[src/rtl/riscv_defines.sv]
// Shared BTB definitions: table geometry, entry layout and 2-bit counter encodings.
package riscv_defines;

  localparam int BTB_ENTRIES_DEF = 16;
  localparam int BTB_IDX_W       = $clog2(BTB_ENTRIES_DEF);
  // Widest possible tag (4-entry table); narrower tags are zero-extended.
  localparam int BTB_TAG_W_MAX   = 28;

  typedef enum logic [1:0] {
    CTR_SNT = 2'b00,
    CTR_WNT = 2'b01,
    CTR_WT  = 2'b10,
    CTR_ST  = 2'b11
  } ctr_e;

  typedef struct packed {
    logic                     valid;
    logic [BTB_TAG_W_MAX-1:0] tag;
    logic [29:0]              target;
    ctr_e                     ctr;
  } btb_entry_t;

endpackage

[src/rtl/sat_counter2.sv]
// Two-bit saturating up/down counter step, purely combinational.
module sat_counter2
  import riscv_defines::*;
(
  input  ctr_e ctr_in,
  input  logic taken,
  output ctr_e ctr_out
);

  always_comb begin
    ctr_out = ctr_in;
    unique case (ctr_in)
      CTR_SNT: ctr_out = taken ? CTR_WNT : CTR_SNT;
      CTR_WNT: ctr_out = taken ? CTR_WT  : CTR_SNT;
      CTR_WT:  ctr_out = taken ? CTR_ST  : CTR_WNT;
      CTR_ST:  ctr_out = taken ? CTR_ST  : CTR_WT;
      default: ctr_out = ctr_in;
    endcase
  end

endmodule

[src/rtl/branch_predictor.sv]
// Direct-mapped BTB with 2-bit counters: zero-latency lookup in fetch,
// update from execute committed at the next rising edge.
module branch_predictor
  import riscv_defines::*;
#(
  parameter int BTB_ENTRIES = 1 << BTB_IDX_W
) (
  input  logic        clk,
  input  logic        rst_n,
  input  logic [31:0] pc_f,
  output logic        pred_taken,
  output logic [31:0] pc_pred,
  input  logic        update_en,
  input  logic [31:0] update_pc,
  input  logic        update_taken,
  input  logic [31:0] update_target,
  input  logic        flush_btb
);

  localparam int IDX_W = $clog2(BTB_ENTRIES);
  localparam int TAG_W = 30 - IDX_W;

  logic [BTB_ENTRIES-1:0] valid_q, valid_d;
  ctr_e                   ctr_q    [BTB_ENTRIES];
  ctr_e                   ctr_d    [BTB_ENTRIES];
  logic [TAG_W-1:0]       tag_q    [BTB_ENTRIES];
  logic [TAG_W-1:0]       tag_d    [BTB_ENTRIES];
  logic [29:0]            target_q [BTB_ENTRIES];
  logic [29:0]            target_d [BTB_ENTRIES];

  logic [IDX_W-1:0] f_idx, u_idx;
  logic [TAG_W-1:0] f_tag, u_tag;
  btb_entry_t       f_entry;
  logic             f_hit, u_hit;
  ctr_e             u_ctr_next;
  logic             unused_lsbs;

  assign f_idx = pc_f[IDX_W+1:2];
  assign f_tag = pc_f[31:IDX_W+2];
  assign u_idx = update_pc[IDX_W+1:2];
  assign u_tag = update_pc[31:IDX_W+2];

  assign unused_lsbs = ^{pc_f[1:0], update_pc[1:0], update_target[1:0]};

  // Lookup reads only registered state, so a same-cycle update is not visible yet.
  always_comb begin
    f_entry.valid  = valid_q[f_idx];
    f_entry.tag    = BTB_TAG_W_MAX'(tag_q[f_idx]);
    f_entry.target = target_q[f_idx];
    f_entry.ctr    = ctr_q[f_idx];
  end

  assign f_hit      = f_entry.valid && (f_entry.tag == BTB_TAG_W_MAX'(f_tag));
  assign pred_taken = f_hit && f_entry.ctr[1];
  assign pc_pred    = f_hit ? {f_entry.target, 2'b00} : pc_f + 32'd4;

  assign u_hit = valid_q[u_idx] && (tag_q[u_idx] == u_tag);

  sat_counter2 u_sat_counter2 (
    .ctr_in  (ctr_q[u_idx]),
    .taken   (update_taken),
    .ctr_out (u_ctr_next)
  );

  // NOTE: every _d gets its hold value first so no path through this block infers a latch.
  always_comb begin
    valid_d  = valid_q;
    ctr_d    = ctr_q;
    tag_d    = tag_q;
    target_d = target_q;
    if (flush_btb) begin
      valid_d = '0;
    end else if (update_en) begin
      if (u_hit) begin
        ctr_d[u_idx] = u_ctr_next;
        if (update_taken) target_d[u_idx] = update_target[31:2];
      end else if (update_taken) begin
        valid_d[u_idx]  = 1'b1;
        tag_d[u_idx]    = u_tag;
        target_d[u_idx] = update_target[31:2];
        ctr_d[u_idx]    = CTR_WT;
      end
    end
  end

  // NOTE: sequential state uses <= so all flops sample the pre-edge values together.
  always_ff @(posedge clk or negedge rst_n) begin
    if (!rst_n) begin
      valid_q <= '0;
      for (int i = 0; i < BTB_ENTRIES; i++) ctr_q[i] <= CTR_WNT;
    end else begin
      valid_q <= valid_d;
      ctr_q   <= ctr_d;
    end
  end

  // NOTE: tags and targets carry no reset; a cleared valid bit already hides them.
  always_ff @(posedge clk) begin
    tag_q    <= tag_d;
    target_q <= target_d;
  end

endmodule

[config.mk]
export PLATFORM = asap7
export DESIGN_NAME = branch_predictor
export DESIGN_NICKNAME = d
export VERILOG_FILES = /design/src/rtl/riscv_defines.sv /design/src/rtl/sat_counter2.sv /design/src/rtl/branch_predictor.sv
export SDC_FILE = /design/constraint.sdc
export NUM_CORES = 1
export LEC_CHECK = 0
export BUFFER_PORTS_ARGS = -buffer_cell BUFx2_ASAP7_75t_R
export CELL_PAD_IN_SITES_DETAIL_PLACEMENT = 1
export CELL_PAD_IN_SITES_GLOBAL_PLACEMENT = 1
export CORE_MARGIN = 2
export CORE_UTILIZATION = 50
export CORNER = TC
export CTS_CLUSTER_DIAMETER = 8
export DETAILED_ROUTE_END_ITERATION = 16
export PLACE_DENSITY = 0.83
export SETUP_SLACK_MARGIN = 2.0
export SYNTH_ARGS = -nofsm -noshare
export SYNTH_HDL_FRONTEND = slang
export SYNTH_SLANG_ARGS = --single-unit
[constraint.sdc]
# times in ps, capacitances in fF
create_clock -name clk -period 711 [get_ports clk]
set_clock_uncertainty 20 [all_clocks]
set_input_delay 35.55 -clock clk [delete_from_list [all_inputs] [get_ports clk]]
set_output_delay 35.55 -clock clk [all_outputs]
set_load 10 [all_outputs]
==> results of run 1 <==
power by group through the flow:
stage	sequential [mW]	clock, mW	combinational [mW]
after CTS	2.17	1.47	0.995
after floorplan	2.20	0	0.849
final	2.17	1.47	1.01
after global placement	2.21	0	0.940
after detailed placement	2.22	0	0.954
after global routing	2.18	1.52	1.05
flip-flops by register name, summed over array words and instances (netlist names):
name and flops:
tag_q 416, ctr_q 32, target_q 480, valid_q 16
layer usage:
layer | wire (um) | track usage [%] | up-vias | part of all wire, %
M7 | 0 | 0.00913 | - | 0
M6 | 6 | 0 | 0 | 0.026
M5 | 653 | 2.84 | 9 | 2.9
M4 | 3220 | 3.44 | 448 | 14
M3 | 11300 | 30.9 | 4515 | 50
M2 | 7520 | 32.7 | 33300 | 33
M1 | - | - | 21400 | -
synthesized netlist by cell type (all sizes together):
cell         n  share of area (%)
OR5         12               0.19
OAI21       60               0.93
NOR3         5               0.11
AO22        25               0.44
NOR2       527                6.2
NAND2      666                7.9
MAJ          2              0.035
AO33         6               0.12
OA222        1              0.023
AO31         1              0.031
AOI221       1              0.027
AND2        83               0.97
OA211      588                9.1
OR2         36               0.42
AO21       995                 12
AOI21      134                2.1
XOR2        22               0.47
BUF        596                6.0
OA33        21               0.41
NAND3        4              0.086
AO32         9               0.14
INV        605                3.5
OAI22        6               0.12
AND4        13               0.18
DFFHQN     896                 35
TIEHI        1             0.0058
XNOR2       27               0.58
DFFASRHQN   48                2.4
OA31         2              0.058
AND3       490                5.7
AO211        1              0.031
AOI211      14               0.33
AO221        8               0.16
AO222        1              0.023
AND5         9               0.14
OR3        192                2.2
OA21       135                1.8
OR4         20               0.27
worst max-delay path, cell delays in order (launching register included):
cell      delay, ps
DFFHQNx1         67
NAND2x1          13
OA211x2          38
OR3x1            39
AO33x2           48
OR5x1            53
OR5x1            44
OR5x1            66
OR4x1            51
BUFx6f           33
BUFx10           54
AND3x1           40
BUFx2            19
AO21x1           21
BUFx2            19
logic make-up (layout without fill, tap and decap cells):
group | after synthesis | count (layout) | share of synthesized area, %
simple gates | 2057 | 2057 | 24.4
compound gates | 2008 | 2008 | 27.7
buf+inv | 1201 | 1308 | 9.56
flops | 944 | 944 | 37.3
xor+xnor | 49 | 49 | 1.05
fa+ha+maj | 2 | 2 | 0.0350
other cells | 1 | 48 | 0.00584
layout make-up:
class / instances / area, um2 / share of cell area, %
clock buffers: 84 / 24.4 / 3.04
clock inverters: 41 / 8.81 / 1.10
inverters: 605 / 26.7 / 3.33
multi-input cells: 4116 / 398 / 49.8
flip-flops and latches: 944 / 279 / 34.9
well taps: 356 / 10.4 / 1.30
tie cells: 48 / 2.10 / 0.262
repair buffers: 578 / 50.2 / 6.28
worst paths after layout:
path,from,endpoint,depth (start not counted)
setup / recovery,tag_q[336]$_DFFE_PP_,tag_q[36]$_DFFE_PP_,14
hold / removal,update_target[6],target_q[34]$_DFFE_PP_,5
setup reg to reg,tag_q[336]$_DFFE_PP_,tag_q[36]$_DFFE_PP_,14
hold reg to reg,tag_q[361]$_DFFE_PP_,tag_q[361]$_DFFE_PP_,1
max in group asynchronous,rst_n,ctr_q[13]$_DFFE_PN0P_,7
min in group asynchronous,rst_n,ctr_q[16]$_DFFE_PN1P_,6
placed cells by master, fill, tap and decap left out, types with 13 or more instances in the layout:
cell,Yosys,layout
DFFASRHQNx1,48,48
OR2x2,36,36
AOI21x1,134,134
AND3x1,490,490
AO21x2,94,94
XOR2x2,22,22
AND2x2,83,83
OA211x2,588,588
BUFx10,0,15
OR3x1,192,192
OA33x2,21,21
INVx1,603,599
OR4x1,20,20
NAND2x1,650,650
OA21x2,135,135
XNOR2x2,27,27
AO22x1,25,25
AO21x1,901,901
NOR2x1,527,527
BUFx6f,8,60
AND4x1,13,13
NAND2x2,16,16
OAI21x1,60,60
BUFx16f,0,61
TIEHIx1,1,48
DFFHQNx1,896,896
BUFx2,539,393
AOI211x1,14,14
BUFx3,39,111
==> results.md, run 1 <==
- Clock share of power: 31.7%
- Reg2Reg Setup Slack: -3 ps
- Num CTS Buffers: 69
- Setup violations, final: 3
- Area post-placement: 748 um2
- Postcts setup bufs: 0
- Syn Area/Cell: 0.120 um2
- Setup CP Type: flop to flop
- Pwr Total: 4.65 mW
- Core area: 1480 um2
- Ant. Diodes: 0
- Final period utilization: 100%
- WL final: 22700 um
- Setup WS pre-CTS: 36.5 ps
- Headroom to the max-slew limit: 20.4%
- Failing checks: setup timing
- Detail Placement HPWL: 14000 um
- Minimum clock period: 714 ps
- Total number of vias: 59600
- CP required: 789 ps
- # clock sinks: 944
- Die area: 1820 um2
- # fillers: 10400
- Io pins: 134
- Slew @ Worst Pin: 255 ps
- Hold-fix buffers, CTS: 267
- Flops & latches, synth: 944
- Logic pwr share: 21.6%
- Num rows: 142
- Area Overhead vs Synth: 6.78%
- Status: complete, but fails checks
- Library cells used by synthesis: 46
- Crit path DAT: 792 ps
- Sw Share: 29.2%
- CTS tree: done
- Root buffer cell: BUFx8
- Global Route Usage Sum: 14.5%
- Slew Viols, Final: 0
- Cells after DPL: 6380
- Fin. Hold Viols: 0
- Drt wl/cell: 3.35 um
- Mapped cell area: 750 um2
- Starting Density: 50.6%
- Sequential fraction of design power: 46.7%
- Longest Clk Path Bufs: 3
- CTS clk-pin slew, worst paths: 20 ps
- PostCTS Resize Cnt: 0
- Final setup TNS: -4.12 ps
- Switching pwr: 1.36 mW
- RSZ-0062 raised after global routing: false
- Chip Width: 42.7 um
- Layout Nets: 6463
- Hold Path Class: input port to flop
- Vert. Die Dim: 42.7 um
- Worst Setup Slack, final: -2.89 ps
- Yosys warnings: 1
- Maximum fanout along the worst path: 93
- Number of port buffers: 129
- Max rail drop VDD: 3.22 mV
- Global-route wire length before repair: 32500 um
- Register area share after synthesis: 37.3%
- H-tree depth: 3
- Post-DRT Antenna Nets: 0
- Max_cap viols: 0
- Worst Setup End Kind: flop
- Max Fclk: 1.40 GHz
- Grt ovf: 0
- Largest net degree at the start of global routing: 97
- Finished Core Util: 54.0%
- Vias per std cell: 8.80
- Finished Layout Cells: 6772
- Worst hold margin: 9.59 ps
- Worst setup SP type: flop
- Internal power: 3.29 mW
- Layout cell share with drive strength beyond 1: 27.2%
- Leakage: 694 nW
- Mapped Cells: 6262
- DR pass1 iterations: 5
- Final Instance Area: 800 um2
- Vias in the first global route: 53200
- P per Cell Area: 5810 nW/um2
- Drt initial violations: 1644
- Worst skew pair latency: 110 ps
- Gpl congestion: 0.598
- # DRC: 0
(Power assumes the default switching activity.)
==> run 2: changes to the inputs <==
--- a/config.mk
+++ b/config.mk
@@ -14,7 +14,8 @@
 export CTS_CLUSTER_DIAMETER = 8
 export DETAILED_ROUTE_END_ITERATION = 16
 export PLACE_DENSITY = 0.83
-export SETUP_SLACK_MARGIN = 2.0
+export SETUP_SLACK_MARGIN = 40.0
+export SLEW_MARGIN = 25
 export SYNTH_ARGS = -nofsm -noshare
 export SYNTH_HDL_FRONTEND = slang
 export SYNTH_SLANG_ARGS = --single-unit
==> run 2 against run 1 <==
The run now ends clean. Critical path type unchanged. Worst hold slack gained 1.7 ps. Clock power is 5% higher. Routed wire length about the same. Highest routed layer is now M7. Die area unchanged. First-iteration DRC count fell by 3.0%.
==> results.md, run 2 (same netlist as run 1, synthesis figures left out) <==
- Status: complete, no violations
- Largest net degree at the start of global routing: 97
- Cells after DPL: 6382
- Worst setup SP type: flop
- Grt ovf: 0
- Gpl congestion: 0.598
- CP required: 793 ps
- Layout Nets: 6471
- Slew Viols, Final: 0
- Vias per std cell: 8.79
- Detail Placement HPWL: 14000 um
- CTS clk-pin slew, worst paths: 15 ps
- Vert. Die Dim: 42.7 um
- Final period utilization: 95.6%
- Die area: 1820 um2
- DR pass1 iterations: 6
- Pwr Total: 4.73 mW
- Finished Layout Cells: 6782
- Vias in the first global route: 53300
- Most frequent cells in the layout: 901 x AO21x1, 896 x DFFHQNx1, 650 x NAND2x1, 599 x INVx1, 588 x OA211x2
- Post-DRT Antenna Nets: 0
- Global-route wire length before repair: 32500 um
- Max FFs per register: 480
- Max rail drop VDD: 2.77 mV
- Routed wl M3: 11200 um
- Slew @ Worst Pin: 263 ps
- Chip Width: 42.7 um
- Layout cell share with drive strength beyond 1: 27.4%
- CTS tree: done
- Area post-placement: 748 um2
- Biggest register: target_q
- Worst Setup End Kind: flop
- # DRC: 0
- Total number of vias: 59600
- Commonest non-fill, non-tap cell in the layout: AO21x1
- Wire length on M2: 7560 um
- Starting Density: 50.6%
- Io pins: 134
- Minimum clock period: 680 ps
- Worst hold margin: 11.2 ps
- Setup CP Type: flop to flop
- P per Cell Area: 5870 nW/um2
- Regs by FF count: target_q: 480 flops, tag_q: 416 flops, ctr_q: 32 flops
- Drt wl/cell: 3.34 um
- Finished Core Util: 54.3%
- WL final: 22700 um
- Max_cap viols: 0
- Core area: 1480 um2
- Headroom to the max-slew limit: 17.7%
- Ant. Diodes: 0
- H-tree depth: 3
- Maximum fanout along the worst path: 71
- Max Fclk: 1.47 GHz
- Global Route Usage Sum: 14.4%
- Worst skew pair latency: 109 ps
- Final setup TNS: 0 ps
- # clock sinks: 944
- Final Instance Area: 806 um2
- Worst Setup Slack, final: 31.4 ps
- Num rows: 142
- Longest Clk Path Bufs: 3
- Number of port buffers: 129
- Drt initial violations: 1594
- Area Overhead vs Synth: 7.46%
- Crit path DAT: 762 ps
- Hold Path Class: input port to flop
- Setup WS pre-CTS: 34.3 ps
- Leakage: 703 nW
- Setup violations, final: 0
- Fin. Hold Viols: 0
- RSZ-0062 raised after global routing: true
- Num CTS Buffers: 72
- DR WL M4: 3230 um
- Root buffer cell: BUFx8
run 2: cell types whose count changed in the layout (fill, tap and decap cells not counted), moves of 3 or more:
cell / before / now
CKINVDCx9p33: 3 / 6
BUFx12f: 0 / 4
BUFx24: 5 / 9
BUFx3: 111 / 117
BUFx16f: 61 / 67
INVx3: 11 / 7
BUFx2: 393 / 389
CKINVDCx11: 3 / 0
run 2: worst paths after layout:
| path | startpoint | to | slack (ps) | depth (start not counted) |
|---|---|---|---|---|
| max in group asynchronous | rst_n | ctr_q[12]$_DFFE_PN1P_ | 579 | 9 |
| worst min register to register | tag_q[361]$_DFFE_PP_ | tag_q[361]$_DFFE_PP_ | 34 | 1 |
| worst min-delay path | update_pc[14] | tag_q[216]$_DFFE_PP_ | 11 | 6 |
| min in group asynchronous | rst_n | valid_q[6]$_DFFE_PN0P_ | 20 | 8 |
| worst max register to register | tag_q[336]$_DFFE_PP_ | tag_q[353]$_DFFE_PP_ | 31 | 14 |
| worst max-delay path | tag_q[336]$_DFFE_PP_ | tag_q[353]$_DFFE_PP_ | 31 | 14 |
run 2: cell type report:
class	instances	area [um2]
clock buffers	96	27.5
tie cells	48	2.10
multi-input cells	4116	399
repair buffers	583	52.2
fillers	10400	677
well taps	356	10.4
flip-flops and latches	944	279
clock inverters	34	8.46
inverters	605	26.8
run 2: routing by layer:
| layer | share of wire, % | global-route usage [%] | up-vias |
|---|---|---|---|
| M6 | 0.031 | 0 | 2 |
| M4 | 14 | 3.30 | 447 |
| M7 | 0.013 | 0 | - |
| M2 | 33 | 32.9 | 33200 |
| M5 | 2.9 | 2.92 | 10 |
| M3 | 49 | 30.7 | 4560 |
| M1 | - | - | 21400 |
run 2: critical path: stages (launching register included):
cell and delay, ps:
DFFHQNx1 65, NAND2x1 13, OA211x2 38, OR3x1 39, AO33x2 48, OR5x1 51, OR5x1 43, OR5x1 65
OR4x1 50, BUFx6f 33, BUFx6f 53, AND3x1 35, BUFx2 19, AO21x1 21, BUFx2 19
run 2: power breakdown:
part           internal [mW]  switching [mW]
clock                  0.857           0.696
sequential              1.97           0.201
combinational          0.548           0.459
run 2: what timing repair did:
item / CTS / global route
pin swaps: 0 / 1
cloned: 0 / 1
setup buffers: 0 / 6
setup endpoints to repair: 1 / 36
hold endpoints to repair: 956 / 0
resized for setup: 1 / 17
hold buffers: 261 / 0
==> run 3: changes to the inputs <==
--- a/config.mk
+++ b/config.mk
@@ -18,4 +18,6 @@
 export SLEW_MARGIN = 25
 export SYNTH_ARGS = -nofsm -noshare
 export SYNTH_HDL_FRONTEND = slang
+export SYNTH_HIERARCHICAL = 1
+export SYNTH_MINIMUM_KEEP_SIZE = 0
 export SYNTH_SLANG_ARGS = --single-unit
==> run 3 against run 2 <==
Synthesized cell count increased by 4.3%. Register-to-register slack improved by 47 ps. Via count increased by 8.9%. Design area increased by 3.4%. Total power increased by 5.6%. Worst hold slack got worse by 4.4 ps. Critical path depth increased by 2. Sequential share of layout area decreased by 1.1 points. Clock power increased by 5%. Combinational power increased by 15%. Critical path type is now input port to primary output. Critical endpoint is now pc_pred[7].
==> results.md, run 3 <==
- Hold Crit Start: update_target[20]
- Slew Viols, Final: 0
- Headroom to the max-slew limit: 2.61%
- Max FFs per register: 480
- Mapped Cells: 6532
- DR pass1 iterations: 4
- Crit path DAT: 618 ps
- Ys async rst share: 5.08%
- Sw Share: 29.4%
- # DRC: 0
- Fin. Hold Viols: 0
- Biggest register: target_q
- Ys flop type: DFFHQNx1
- Critical path launch point: pc_f[2]
- Detail Placement HPWL: 14900 um
- Die area: 1880 um2
- Max rail drop VDD: 2.40 mV
- Max_cap viols: 0
- Sequential fraction of design power: 44.4%
- Slew @ Worst Pin: 312 ps
- Switching pwr: 1.47 mW
- Minimum clock period: 673 ps
- CTS clk-pin slew, worst paths: 16 ps
- Root buffer cell: BUFx8
- DR WL M4: 3670 um
- Final period utilization: 94.7%
- Post-DRT Antenna Nets: 0
- Layout Nets: 6714
- Core area: 1540 um2
- Longest Clk Path Bufs: 3
- # clock sinks: 944
- Register area share after synthesis: 36.0%
- Worst hold margin: 6.81 ps
- Synth top area share: 33.7%
- RSZ-0062 raised after global routing: true
- Cells after DPL: 6611
- Worst Setup End Kind: primary output
- Regs by FF count: target_q: 480 flops, tag_q: 416 flops, ctr_q: 32 flops
- Gpl congestion: 0.612
- Drt wl/cell: 3.58 um
- Worst Setup Slack, final: 37.5 ps
- Flops & latches, synth: 944
- Drt initial violations: 1694
- Routed wl M3: 12600 um
- Starting Density: 50.4%
- Io pins: 134
- Num CTS Buffers: 77
- Yosys top cell by area: DFFHQNx1
- Worst skew pair latency: 110 ps
- Finished Core Util: 54.1%
- Leakage: 730 nW
- Most common cell in the synthesized netlist: DFFHQNx1
- Vias in the first global route: 57400
- Global-route wire length before repair: 35700 um
- Clock share of power: 32.4%
- Library cells used by synthesis: 44
- Largest net degree at the start of global routing: 237
- Maximum fanout along the worst path: 58
- H-tree depth: 3
- Syn Area/Cell: 0.119 um2
- Setup WS pre-CTS: 48.4 ps
- Yosys warnings: 33
- WL final: 25200 um
- P per Cell Area: 5990 nW/um2
- Final setup TNS: 0 ps
- Logic pwr share: 23.2%
- Setup violations, final: 0
- Finished Layout Cells: 7037
- Status: complete, no violations
- Number of port buffers: 129
- CP required: 655 ps
- Layout cell share with drive strength beyond 1: 28.4%
- Grt ovf: 0
- Area post-placement: 771 um2
- Mapped cell area: 776 um2
- Setup CP Type: input port to primary output
- Worst setup SP type: input port
- Vert. Die Dim: 43.4 um
- Commonest cells post-synth: 896 x DFFHQNx1, 807 x AO21x1, 659 x OR3x1, 603 x NAND2x1, 592 x INVx1
- Total number of vias: 64900
- Global Route Usage Sum: 15.3%
- Max Fclk: 1.48 GHz
- Vias per std cell: 9.22
- Chip Width: 43.4 um
- Synth area leaders: DFFHQNx1 34%, AO21x1 9.1%, OA211x2 8.1%, OR3x1 7.4%, NAND2x1 6.8%
- Pwr Total: 4.99 mW
- Final Instance Area: 833 um2
- Most frequent cells in the layout: 896 x DFFHQNx1, 807 x AO21x1, 657 x OR3x1, 603 x NAND2x1, 587 x INVx1
- Hold Path Class: input port to flop
- Wire length on M2: 8020 um
- Num rows: 145
- Ant. Diodes: 0
- Internal power: 3.53 mW
- Commonest non-fill, non-tap cell in the layout: DFFHQNx1
- Area Overhead vs Synth: 7.42%
- CTS tree: done
- FF-to-FF Start: tag_q[386]$_DFFE_PP_
-- run 3: changes by cell type after synthesis, moves of 34 or more --
cell | before | now
NOR2x1 | 527 | 340
NAND2x1 | 650 | 603
AOI21x1 | 134 | 27
AO21x2 | 94 | 0
AO21x1 | 901 | 807
OAI21x1 | 60 | 187
OA21x2 | 135 | 347
OA211x2 | 588 | 539
AND2x2 | 83 | 201
AO22x1 | 25 | 59
BUFx2 | 539 | 575
OR3x1 | 192 | 659
AND3x1 | 490 | 353
-- run 3: worst max-delay path: stages --
cell     delay (ps)
BUFx8            28
BUFx10           40
BUFx3            54
AND2x2           27
AO21x1           21
AO22x1           33
OR4x1            39
AND4x1           30
OR3x1            34
OR4x1            51
OR3x2            46
BUFx6f           28
BUFx12f          24
OR3x1            27
OA21x2           24
BUFx6f           26
-- run 3: power groups by stage --
stage / Clock [mW] / Sequential, mW / Combinational [mW]
floorplan: 0 / 2.24 / 0.953
finish: 1.62 / 2.22 / 1.16
global route: 1.66 / 2.23 / 1.20
global placement: 0 / 2.26 / 1.06
CTS: 1.61 / 2.22 / 1.14
detailed placement: 0 / 2.27 / 1.08
-- run 3: timing repair --
action,in CTS,in global routing
setup buffers,24,8
endpoints found under the hold margin,978,0
cloned,1,3
setup endpoints to repair,27,32
resized for setup,25,46
pin swaps,5,7
hold buffers,246,0
-- run 3: worst paths after layout --
path | endpoint | cells past startpoint | slack (ps)
worst max-delay path | pc_pred[7] | 16 | 38
worst min-delay path | target_q[378]$_DFFE_PP_ | 5 | 7
worst max register to register | tag_q[190]$_DFFE_PP_ | 13 | 78
worst min register to register | tag_q[261]$_DFFE_PP_ | 1 | 36
max in group asynchronous | ctr_q[0]$_DFFE_PN1P_ | 9 | 484
min in group asynchronous | ctr_q[10]$_DFFE_PN1P_ | 8 | 24
-- run 3: cell families after synthesis --
group,share of synthesized area [%]
and+or+nand+nor,26.3
AOI/OAI and AO/OA,27.5
buffers and inverters,9.44
DFF,36.0
xor gates and xnor gates,0.682
adders and majority gates,0.0338
other,0.00564
-- run 3: routing by layer --
layer | track usage, % | share of wire, % | vias to the layer above
M1 | - | - | 22600
M2 | 33.9 | 32 | 36200
M3 | 33.0 | 50 | 5482
M4 | 3.55 | 15 | 595
M5 | 3.45 | 3.5 | 10
M6 | 0 | 0.036 | 0
M7 | 0 | 0 | -
-- run 3: cell type report --
| cell class | count | area (um2) |
|---|---|---|
| Timing Repair Buffer | 583 | 54.1 |
| Inverter | 595 | 26.2 |
| Tap cell | 363 | 10.6 |
| Tie cell | 48 | 2.10 |
| Clock inverter | 39 | 9.05 |
| Sequential cell | 944 | 279 |
| Clock buffer | 101 | 28.6 |
| Multi-Input combinational cell | 4364 | 423 |
| Fill cell | 10800 | 706 |
